==> src/rtl/mips_mem_arbiter.sv <==
`default_nettype none
// ============================================================================
// Module   : mips_mem_arbiter
// Purpose  : Two-port round-robin arbiter and access sequencer for the
//            byte-wide MIPS data memory. One 32-bit access is granted at a
//            time. It is split into four byte cycles in big-endian order, so
//            the MSB is at the lowest address. A one-cycle ack is returned on
//            completion.
// Ports    : clk, reset                 - clock, synchronous active-high reset
//            req/we/addr/wdata (0,1)    - word requests from the two masters
//            rdata (0,1), ack (0,1)     - read data and completion pulses
//            mem_addr/wdata/we/re/rdata - byte-wide memory array interface
//            busy, grant                - sequencer activity, owning port
// Revision : 1.0 - initial release
// ============================================================================
module mips_mem_arbiter #(
    parameter int ADDR_W = 10
) (
    input  logic              clk,
    input  logic              reset,
    input  logic              req0,
    input  logic              req1,
    input  logic              we0,
    input  logic              we1,
    input  logic [31:0]       addr0,
    input  logic [31:0]       addr1,
    input  logic [31:0]       wdata0,
    input  logic [31:0]       wdata1,
    output logic [31:0]       rdata0,
    output logic [31:0]       rdata1,
    output logic              ack0,
    output logic              ack1,
    output logic [ADDR_W-1:0] mem_addr,
    output logic [7:0]        mem_wdata,
    output logic              mem_we,
    output logic              mem_re,
    input  logic [7:0]        mem_rdata,
    output logic              busy,
    output logic              grant
);

    typedef enum logic [1:0] {
        S_IDLE = 2'd0,
        S_XFER = 2'd1,
        S_DONE = 2'd2
    } state_t;

    localparam logic [1:0] c_LAST_BYTE = 2'd3;

    state_t              r_state;
    state_t              w_state_nxt;
    logic                w_grant_now;
    logic                w_sel;
    logic [31:0]         w_addr_sel;
    logic                w_xfer;
    logic [7:0]          w_wbyte;

    logic [1:0]          r_cnt;
    logic                r_port;
    logic                r_we;
    logic [ADDR_W-1:0]   r_base;
    logic [31:0]         r_wdata;
    logic [31:8]         r_shadow;      // bytes 0..2 of a read; byte 3 is taken straight from mem_rdata
    logic                r_last_grant;
    logic [31:0]         r_rdata0;
    logic [31:0]         r_rdata1;

    // Word alignment and the address space size make these bits irrelevant.
    logic w_unused_addr_bits;
    assign w_unused_addr_bits = ^{addr0[31:ADDR_W], addr0[1:0], addr1[31:ADDR_W], addr1[1:0]};

    // On a tie the port that did not win last time is chosen; otherwise the
    // lone requester wins (req1 alone selects port 1, req0 alone port 0).
    assign w_sel      = (req0 && req1) ? ~r_last_grant : req1;
    assign w_addr_sel = w_sel ? addr1 : addr0;

    // ------------------------------------------------------------------------
    // State register
    // ------------------------------------------------------------------------
    always_ff @(posedge clk) begin
        if (reset) begin
            r_state <= S_IDLE;
        end else begin
            r_state <= w_state_nxt;
        end
    end

    // ------------------------------------------------------------------------
    // Next-state logic
    // ------------------------------------------------------------------------
    always_comb begin
        w_state_nxt = r_state;
        w_grant_now = 1'b0;
        case (r_state)
            S_IDLE: begin
                if (req0 || req1) begin
                    w_grant_now = 1'b1;
                    w_state_nxt = S_XFER;
                end
            end
            S_XFER: begin
                if (r_cnt == c_LAST_BYTE) begin
                    w_state_nxt = S_DONE;
                end
            end
            S_DONE:  w_state_nxt = S_IDLE;
            default: w_state_nxt = S_IDLE;
        endcase
    end

    // ------------------------------------------------------------------------
    // Access datapath
    // ------------------------------------------------------------------------
    always_ff @(posedge clk) begin
        if (reset) begin
            r_cnt        <= 2'd0;
            r_port       <= 1'b0;
            r_we         <= 1'b0;
            r_base       <= '0;
            r_wdata      <= 32'h0;
            r_shadow     <= 24'h0;
            r_last_grant <= 1'b1;
            r_rdata0     <= 32'h0;
            r_rdata1     <= 32'h0;
        end else begin
            if (w_grant_now) begin
                r_port  <= w_sel;
                r_we    <= w_sel ? we1 : we0;
                r_base  <= {w_addr_sel[ADDR_W-1:2], 2'b00};
                r_wdata <= w_sel ? wdata1 : wdata0;
                r_cnt   <= 2'd0;
            end
            if (r_state == S_XFER) begin
                r_cnt <= r_cnt + 2'd1;
                if (!r_we) begin
                    case (r_cnt)
                        2'd0:    r_shadow[31:24] <= mem_rdata;
                        2'd1:    r_shadow[23:16] <= mem_rdata;
                        2'd2:    r_shadow[15:8]  <= mem_rdata;
                        default: ;
                    endcase
                end
                if (r_cnt == c_LAST_BYTE) begin
                    r_last_grant <= r_port;
                    // The final byte arrives on this same edge, so it is
                    // merged directly into the visible read register.
                    if (!r_we) begin
                        if (r_port) begin
                            r_rdata1 <= {r_shadow, mem_rdata};
                        end else begin
                            r_rdata0 <= {r_shadow, mem_rdata};
                        end
                    end
                end
            end
        end
    end

    // ------------------------------------------------------------------------
    // Memory-side strobes. Reset suppresses the strobes combinationally so
    // the byte in flight at the reset edge is not committed.
    // ------------------------------------------------------------------------
    always_comb begin
        w_wbyte = 8'h00;
        case (r_cnt)
            2'd0:    w_wbyte = r_wdata[31:24];
            2'd1:    w_wbyte = r_wdata[23:16];
            2'd2:    w_wbyte = r_wdata[15:8];
            default: w_wbyte = r_wdata[7:0];
        endcase
    end

    assign w_xfer = (r_state == S_XFER) && !reset;

    always_comb begin
        mem_addr  = '0;
        mem_wdata = 8'h00;
        mem_we    = 1'b0;
        mem_re    = 1'b0;
        if (w_xfer) begin
            // Wraps modulo 2^ADDR_W by construction.
            mem_addr = r_base + {{(ADDR_W-2){1'b0}}, r_cnt};
            if (r_we) begin
                mem_we    = 1'b1;
                mem_wdata = w_wbyte;
            end else begin
                mem_re = 1'b1;
            end
        end
    end

    assign ack0   = (r_state == S_DONE) && !r_port;
    assign ack1   = (r_state == S_DONE) &&  r_port;
    assign busy   = (r_state != S_IDLE);
    assign grant  = r_port;
    assign rdata0 = r_rdata0;
    assign rdata1 = r_rdata1;

endmodule
`default_nettype wire

==> config.mk <==
export PLATFORM = ihp-sg13g2
export DESIGN_NAME = mips_mem_arbiter
export DESIGN_NICKNAME = d
export VERILOG_FILES = /design/src/rtl/mips_mem_arbiter.sv
export SDC_FILE = /design/constraint.sdc
export NUM_CORES = 1
export LEC_CHECK = 0
export ABC_AREA = 0
export BUFFER_PORTS_ARGS = -buffer_cell sg13g2_buf_2
export CAP_MARGIN = 20
export CORE_MARGIN = 20
export CORE_UTILIZATION = 40
export CTS_BUF_LIST = sg13g2_buf_8 sg13g2_buf_16
export CTS_CLUSTER_DIAMETER = 80
export CTS_CLUSTER_SIZE = 6
export DETAILED_ROUTE_END_ITERATION = 12
export PLACE_DENSITY_LB_ADDON = 0.3
export SLEW_MARGIN = 20
export SYNTH_ARGS = -nofsm -noshare
export SYNTH_HDL_FRONTEND = slang
export SYNTH_SLANG_ARGS = --single-unit
==> constraint.sdc <==
create_clock -name clk -period 1 [get_ports clk]
set_input_delay 0.2 -clock clk [delete_from_list [all_inputs] [get_ports clk]]
set_output_delay 0.2 -clock clk [all_outputs]
set_load 0.02 [all_outputs]
==> results of run 1 <==
[registers in the layout (all words and copies together), names as in the netlist]
name and flops:
r_shadow 24, rdata0 32, r_state 2, rdata1 32
grant 1, r_we 1, r_wdata 32, r_last_grant 1
r_cnt 2, r_base 8
[tightest hold or removal path: stages]
cell	delay, ns
buf_2	0.06
o21ai_1	0.04
a221oi_1	0.05
[path summary, 6_finish.rpt]
check | from | to | cells past startpoint
worst max register to register | r_state[1] | r_wdata[27] | 9
worst min register to register | r_wdata[11] | r_wdata[11] | 2
worst max-delay path | r_we | mem_wdata[0] | 6
worst min-delay path | wdata0[31] | r_wdata[31] | 3
[cell usage after synthesis, drive strengths merged]
| cell type | n | area [um^2] |
|---|---|---|
| nor2b | 98 | 889 |
| nand3 | 3 | 27.2 |
| nand2 | 5 | 36.3 |
| nor2 | 3 | 25.4 |
| a221oi | 83 | 1200 |
| tiehi | 1 | 7.26 |
| o21ai | 45 | 408 |
| or3 | 1 | 12.7 |
| nand2b | 3 | 27.2 |
| dfrbpq | 135 | 6610 |
| inv | 48 | 265 |
| nor3 | 16 | 152 |
| and4 | 1 | 14.5 |
| nand4 | 2 | 21.8 |
| a21oi | 2 | 18.1 |
| nand3b | 1 | 12.7 |
| and2 | 51 | 464 |
| mux2 | 88 | 1600 |
| mux4 | 8 | 305 |
| buf | 72 | 818 |
[timing repair]
action / CTS / global route
setup buffers: 7 / 8
pin swaps: 8 / 37
hold buffers: 6 / 2
endpoints found under the setup margin: 96 / 154
hold endpoints to repair: 6 / 2
gates resized for setup: 45 / 26
[metal layers]
layer | routed length [um] | vias to the layer above
Metal2 | 17200 | 2735
Metal1 | - | 3298
Metal3 | 13400 | 121
Metal5 | 0 | -
Metal4 | 622 | 0
[logic make-up (layout without fill, tap and decap cells)]
group | count (synthesis) | count (layout) | synth area share
and+or+nand+nor | 184 | 184 | 0.130
DFF | 135 | 135 | 0.512
AOI/OAI and AO/OA | 130 | 130 | 0.126
buffers and inverters | 120 | 462 | 0.0838
muxes | 96 | 96 | 0.147
other | 1 | 135 | 0.000562
[cell usage in the layout, fill, tap and decap left out, types with 14 or more instances in the layout]
master	netlist	routed
tiehi	1	135
dfrbpq_1	135	129
buf_8	6	76
buf_2	18	209
o21ai_1	45	45
mux2_1	88	88
buf_4	7	14
a221oi_1	83	83
inv_1	46	52
buf_16	3	22
nor3_2	1	15
and2_1	50	50
buf_1	38	78
nor2b_1	98	98
[layout make-up]
cell class	count	area [um^2]	area share
clock buffers	49	1500	0.0799
clock inverters	7	38.1	0.00202
inverters	48	267	0.0142
multi-input cells	410	5330	0.283
flip-flops and latches	135	6620	0.352
tie cells	135	980	0.0520
repair buffers	358	4080	0.217
[report_power, final]
part / internal [mW] / total, mW / switching (mW)
registers: 7.57 / 7.64 / 0.0741
clock network: 4.76 / 6.76 / 2.00
logic: 0.679 / 1.31 / 0.636
total: 13.0 / 15.7 / 2.71
[metrics by stage]
stage	area (um^2)	utilization
after floorplan	13900	-
after global placement	16500	0.528
after detailed placement	16500	0.529
after CTS	18600	0.594
after global routing	18800	0.603
final	18800	0.603
==> results_dict.tcl, run 1 <==
set metrics [dict create \
    metal2_usage 0.219 \
    die_area_mm2 0.0483 \
    cts_root_buf "buf_8" \
    period_minus_slack_ns 1.36 \
    die_x_um 220 \
    cts_tree "done" \
    globalRouteOverflowTotal 0 \
    drtIter0Drc 351 \
    clockBufferDepth 3 \
    period_share 1.36 \
    vias 6154 \
    p_per_area_mw_per_mm2 835 \
    cap_violations 0 \
    holdWs_ns 0.0207 \
    nWellTaps 0 \
    reg2reg_setup_slack_ns -0.14 \
    yosys.cell_types.count 28 \
    rsz0062_at_grt "yes" \
    cts_buffers 49 \
    ys_ff_latch 135 \
    grt_pass1_vias 6431 \
    cpPeakStageDelay_ns 0.20 \
    die_h_um 220 \
    power_mw 15.7 \
    finalSetupTns_ns -14.14 \
    drc 0 \
    io_buffers 181 \
    viasPerCell 5.39 \
    path_clk_slew_ns 0.03 \
    htreeDepth 5 \
    violations "fanout limit, setup timing" \
    hpwl_um 24300 \
    cp-end-kind "output port" \
    totalWireLength_um 31200 \
    ys_seq_area_frac 0.512 \
    wire_per_inst_um 27.3 \
    setup_viol 126 \
    grt_antenna_before_repair 0 \
    syn_to_final_growth_pct 45.7 \
    hold_viol_final 0 \
    metal4_usage 0 \
    syn_inst 666 \
    final_antenna_net_count 0 \
    setup_slack_ns -0.359 \
    cp-start-kind "flop" \
    start_util 0.414 \
    cts_sinks 135 \
    dp_slack_ns -0.137 \
    status "finished with violations" \
    grt.busiest_layer "Metal2" \
    clock_latency_ns 0.37 \
    placeableCoreArea_mm2 0.0312 \
    syn_area_per_cell_um2 19.4 \
    required_ns 0.80 \
    ys_warn_count 1 \
    cp_num_buf_inv 4 \
    slowest_stage "dfrbpq_2" \
    max_freq_mhz 736 \
    gp_routability_congestion 0.584 \
    drive_above_1_share 0.307 \
    grt.total_usage 0.0856 \
    peakVddDrop_mv 11.4 \
    fillerInstances 1603 \
    leakagePower_nw 925 \
    slew_headroom 0.877 \
    fin_cells 1142 \
    dr.pass1.iters 4 \
    dp.cells 1066 \
    hold_path_class "input port to flop" \
    critPathArrivalTime_ns 1.16 \
    grt_pass1_wl_um 46400 \
    io_pins 230 \
    crit_path_cell_trace "buf_1, inv_2, nor3_2, buf_2, and2_1, buf_8" \
    diodes 0 \
    maxSlewViolCount 0 \
    final_nets 1279 \
    tightest_slew_ns 0.309 \
    synth_area_mm2 0.0129 \
    critPathTopFamily "buffers and inverters" \
    finClkSkew_ns 0.00852 \
    crit_type "flop to output port" \
    num_rows 46 \
    crit_fanout 6 \
    grt_max_degree 17 \
    drv_fanout 1 \
    metal3_usage 0.133 \
]
Note: power is estimated with default switching activity, not from simulation.
==> run 2, diff against run 1 <==
Settings changed: SETUP_SLACK_MARGIN set to 0.3.
==> results_dict.tcl, run 2 (synthesis results as in run 1) <==
set metrics [dict create \
    status "finished with violations" \
    violations "fanout limit, setup timing" \
    metal2_usage 0.226 \
    dp_slack_ns -0.0775 \
    syn_to_final_growth_pct 65.2 \
    cp-end-kind "output port" \
    period_minus_slack_ns 1.40 \
    required_ns 0.80 \
    period_share 1.40 \
    gp_routability_congestion 0.600 \
    cap_violations 0 \
    path_clk_slew_ns 0.03 \
    critPathTopFamily "simple AND/OR/NAND/NOR gates" \
    io_pins 230 \
    vias 6763 \
    nWellTaps 0 \
    final_cell_mix "162 x buf_8, 148 x buf_2, 135 x tiehi" \
    crit_path_cell_trace "nand2b_2, nor3_2, buf_2, and2_1, buf_8" \
    drv_fanout 1 \
    viasPerCell 5.51 \
    multi_input_area_mm2 0.00537 \
    num_rows 46 \
    htreeDepth 5 \
    totalWireLength_um 36500 \
    p_per_area_mw_per_mm2 752 \
    clockBufferDepth 3 \
    globalRouteOverflowTotal 0 \
    cts_root_buf "buf_8" \
    peakVddDrop_mv 18.9 \
    io_buffers 181 \
    max_freq_mhz 717 \
    finClkSkew_ns 0.0132 \
    cp_num_buf_inv 2 \
    drc 0 \
    grt_pass1_vias 6627 \
    crit_type "flop to output port" \
    die_area_mm2 0.0483 \
    cp-start-kind "flop" \
    clock_latency_ns 0.37 \
    wire_per_inst_um 29.7 \
    start_util 0.414 \
    die_h_um 220 \
    setup_slack_ns -0.396 \
    seq_area_mm2 0.00674 \
    diodes 0 \
    metal3_usage 0.139 \
    final_nets 1363 \
    cpPeakStageDelay_ns 0.18 \
    reg2reg_setup_slack_ns -0.28 \
    critPathArrivalTime_ns 1.20 \
    dr.pass1.iters 5 \
    die_x_um 220 \
    tightest_slew_ns 0.191 \
    whs_path_depth 3 \
    slew_headroom 0.924 \
    grt_pass1_wl_um 48600 \
    drive_above_1_share 0.370 \
    slowest_stage "dfrbpq_2" \
    setup_viol 139 \
    holdWs_ns 0.0326 \
    drtIter0Drc 428 \
    cp_num_cells 5 \
    placeableCoreArea_mm2 0.0312 \
    grt.total_usage 0.0897 \
    cts_sinks 135 \
    hpwl_um 25000 \
    leakagePower_nw 863 \
    grt_max_degree 17 \
    final_antenna_net_count 0 \
    hold_path_class "input port to flop" \
    crit_fanout 7 \
    cts_buffers 49 \
    grt.busiest_layer "Metal2" \
    maxSlewViolCount 0 \
    grt_antenna_before_repair 0 \
    rsz0062_at_grt "yes" \
    metal4_usage 0.00395 \
    fillerInstances 1346 \
    reg2regPathDepth 10 \
    hold_viol_final 0 \
    cts_tree "done" \
    mostFrequentLayoutCell "buf_8" \
]
==> run 2: cell count changes in the layout (fill, tap and decap cells not counted), sizes merged <==
cell | previous run | this run
buf | 399 | 469
inv | 55 | 56
dlygate4sd3 | 8 | 22
==> run 2: what timing repair did <==
action	4_1_cts	5_1_grt
cloned	0	0
hold buffers	5	17
setup buffers	19	62
pin swaps	6	15
gates resized for setup	74	169
hold endpoints to repair	5	17
setup endpoints to repair	223	223
==> run 2: area by class of cell <==
cell class / instances / area share
Clock buffer: 49 / 0.0705
Clock inverter: 8 / 0.00204
Inverter: 48 / 0.0127
Multi-Input combinational cell: 410 / 0.252
Sequential cell: 135 / 0.316
Tie cell: 135 / 0.0459
Timing Repair Buffer: 442 / 0.302
==> run 2: worst paths after layout <==
kind / startpoint / to
min: wdata0[30] / r_wdata[30]
min reg2reg: r_wdata[9] / r_wdata[9]
max: r_state[1] / mem_wdata[2]
max reg2reg: r_state[0] / r_base[3]
==> run 2: metal layers <==
layer   routed length (um)  up-vias  share of wire
Metal1                   -     3480              -
Metal2               20500     3081           0.56
Metal3               14500      199           0.40
Metal4                1410        3          0.039
Metal5                  14        -        0.00038
==> run 2: where the power goes <==
part           switching, mW  internal [mW]
registers             0.0787           7.58
clock network           2.04           4.76
logic                  0.715          0.874
total                   2.83           13.2
==> run 2: tightest hold or removal path, delay by kind of cell <==
family	cells	cell delay, ns
compound gates	2	0.10
buf+inv	1	0.06
==> run 2: metrics by stage <==
| step | std cells | setup TNS, ns | instance area [um^2] | utilization | total power [mW] |
|---|---|---|---|---|---|
| after floorplan | 800 | -0.320 | 14400 | - | 8.47 |
| after global placement | 1067 | -2.07 | 16700 | 0.536 | 8.90 |
| after detailed placement | 1067 | -2.93 | 16700 | 0.536 | 8.92 |
| after CTS | 1148 | -21.43 | 19100 | 0.613 | 15.8 |
| after global routing | 1227 | -34.58 | 21300 | 0.684 | 16.5 |
| final | 1227 | -25.42 | 21300 | 0.684 | 16.0 |
==> run 3, diff against run 2 <==
Settings changed: CORE_ASPECT_RATIO set to 1.1, CORE_UTILIZATION 40 to 48.
==> results_dict.tcl, run 3 (synthesis results as in run 1) <==
set metrics [dict create \
    leakagePower_nw 569 \
    cap_violations 0 \
    final_area_mm2 0.0209 \
    status "finished with violations" \
    cp-end-kind "output port" \
    maxSlewViolCount 0 \
    hpwl_um 23600 \
    placeableCoreArea_mm2 0.0259 \
    globalRouteOverflowTotal 0 \
    grt_antenna_before_repair 0 \
    dr.pass1.iters 5 \
    final_cell_mix "147 x buf_8, 147 x buf_1, 145 x buf_2" \
    viasPerCell 5.92 \
    cpMostUsedCell "buf_8" \
    multi_input_area_mm2 0.00538 \
    pwr-share-clk 0.431 \
    setup_slack_ns -0.395 \
    diodes 0 \
    internal_power_mw 13.1 \
    wl_metal3_um 15200 \
    required_ns 0.80 \
    rsz0062_at_grt "yes" \
    cp_num_buf_inv 3 \
    grt_pass1_wl_um 53700 \
    period_minus_slack_ns 1.40 \
    clockBufferDepth 3 \
    syn_to_final_growth_pct 61.5 \
    finClkSkew_ns 0.0117 \
    final_antenna_net_count 0 \
    sw_frac_of_total 0.182 \
    die_h_um 212 \
    cts_buffers 49 \
    crit_fanout 8 \
    period_share 1.40 \
    die_x_um 196 \
    dp_slack_ns -0.113 \
    totalWireLength_um 39600 \
    drt-metal2-wl_um 21600 \
    seqPwrFrac 0.478 \
    max_freq_mhz 717 \
    placed_area_mm2 0.0165 \
    peakVddDrop_mv 12.8 \
    drtIter0Drc 578 \
    path_clk_slew_ns 0.03 \
    drv_fanout 1 \
    critPathArrivalTime_ns 1.20 \
    grt.total_usage 0.116 \
    wire_per_inst_um 32.4 \
    hold_path_class "input port to flop" \
    violations "fanout limit, setup timing" \
    io_pins 230 \
    start_util 0.498 \
    vias 7243 \
    setup_viol 156 \
    slowest_stage "dfrbpq_2" \
    clock_latency_ns 0.37 \
    seq_area_mm2 0.00674 \
    grt_max_degree 17 \
    cpPeakStageDelay_ns 0.25 \
    crit_type "flop to output port" \
    fin_cells 1223 \
    io_buffers 181 \
    p_sw_mw 2.90 \
    htreeDepth 5 \
    cts_root_buf "buf_8" \
    num_rows 44 \
    fillerInstances 862 \
    slew_headroom 0.836 \
    dp.cells 1057 \
    cts_sinks 135 \
    nWellTaps 0 \
    cts_tree "done" \
    crit_path_cell_trace "buf_8, buf_2, mux4_1, and2_1, buf_8" \
    grt_pass1_vias 6972 \
    hold_viol_final 0 \
    wl_metal4_um 2720 \
    final_nets 1359 \
    holdWs_ns 0.0197 \
    p_per_area_mw_per_mm2 767 \
    die_area_mm2 0.0417 \
    combPwrFrac 0.091 \
    gp_routability_congestion 0.595 \
    tightest_slew_ns 0.411 \
    critPathTopFamily "buffers and inverters" \
    cp-start-kind "flop" \
    drc 0 \
    drive_above_1_share 0.357 \
]
run 3: worst paths after layout:
| path | slack (ns) | cells past startpoint | start | to |
|---|---|---|---|---|
| setup / recovery | -0.40 | 5 | r_cnt[1] | mem_wdata[3] |
| hold reg to reg | 0.31 | 2 | r_wdata[16] | r_wdata[16] |
| setup reg to reg | -0.38 | 9 | r_state[1] | rdata1[26] |
| hold / removal | 0.02 | 3 | wdata0[23] | r_wdata[23] |
run 3: power by group through the flow:
stage                     sequential [mW]  clock, mW  combinational (mW)
after global routing                 7.67       7.17                1.56
after global placement               7.68          0                1.12
after detailed placement             7.69          0                1.14
final                                7.65       6.89                1.45
after CTS                            7.65       6.76                1.33
after floorplan                      7.66          0               0.809
run 3: area by class of cell:
class / count / share of cell area
Multi-Input combinational cell: 410 / 0.258
Clock buffer: 49 / 0.0721
Sequential cell: 135 / 0.323
Timing Repair Buffer: 438 / 0.285
Tie cell: 135 / 0.0469
Inverter: 48 / 0.0132
Clock inverter: 8 / 0.00209
run 3: worst register-to-register path: stages (launching register included):
cell      delay [ns]
dfrbpq_2        0.18
buf_1           0.07
buf_2           0.08
buf_1           0.07
buf_2           0.08
nor2_2          0.10
nand4_1         0.23
buf_4           0.18
buf_16          0.10
mux2_1          0.16
run 3: metal layers:
| layer | vias to the layer above | part of all wire | track usage |
|---|---|---|---|
| Metal4 | 2 | 0.069 | 0.00894 |
| Metal2 | 3419 | 0.55 | 0.312 |
| Metal5 | - | 0.00091 | 0 |
| Metal3 | 354 | 0.38 | 0.163 |
| Metal1 | 3468 | - | - |
run 3: timing repair:
action	4_1_cts	5_1_grt
pin swaps	15	13
hold buffers	0	9
endpoints found under the hold margin	0	9
resized for setup	194	34
endpoints found under the setup margin	223	223
setup buffers	59	41
run 3: stage by stage:
step	TNS (ns)	total power, mW	utilization
2_1_floorplan	-0.320	8.47	-
3_3_place_gp	-0.673	8.81	0.636
3_5_place_dp	-2.48	8.83	0.637
4_1_cts	-22.48	15.7	0.774
5_1_grt	-47.07	16.4	0.804
6_report	-39.38	16.0	0.804
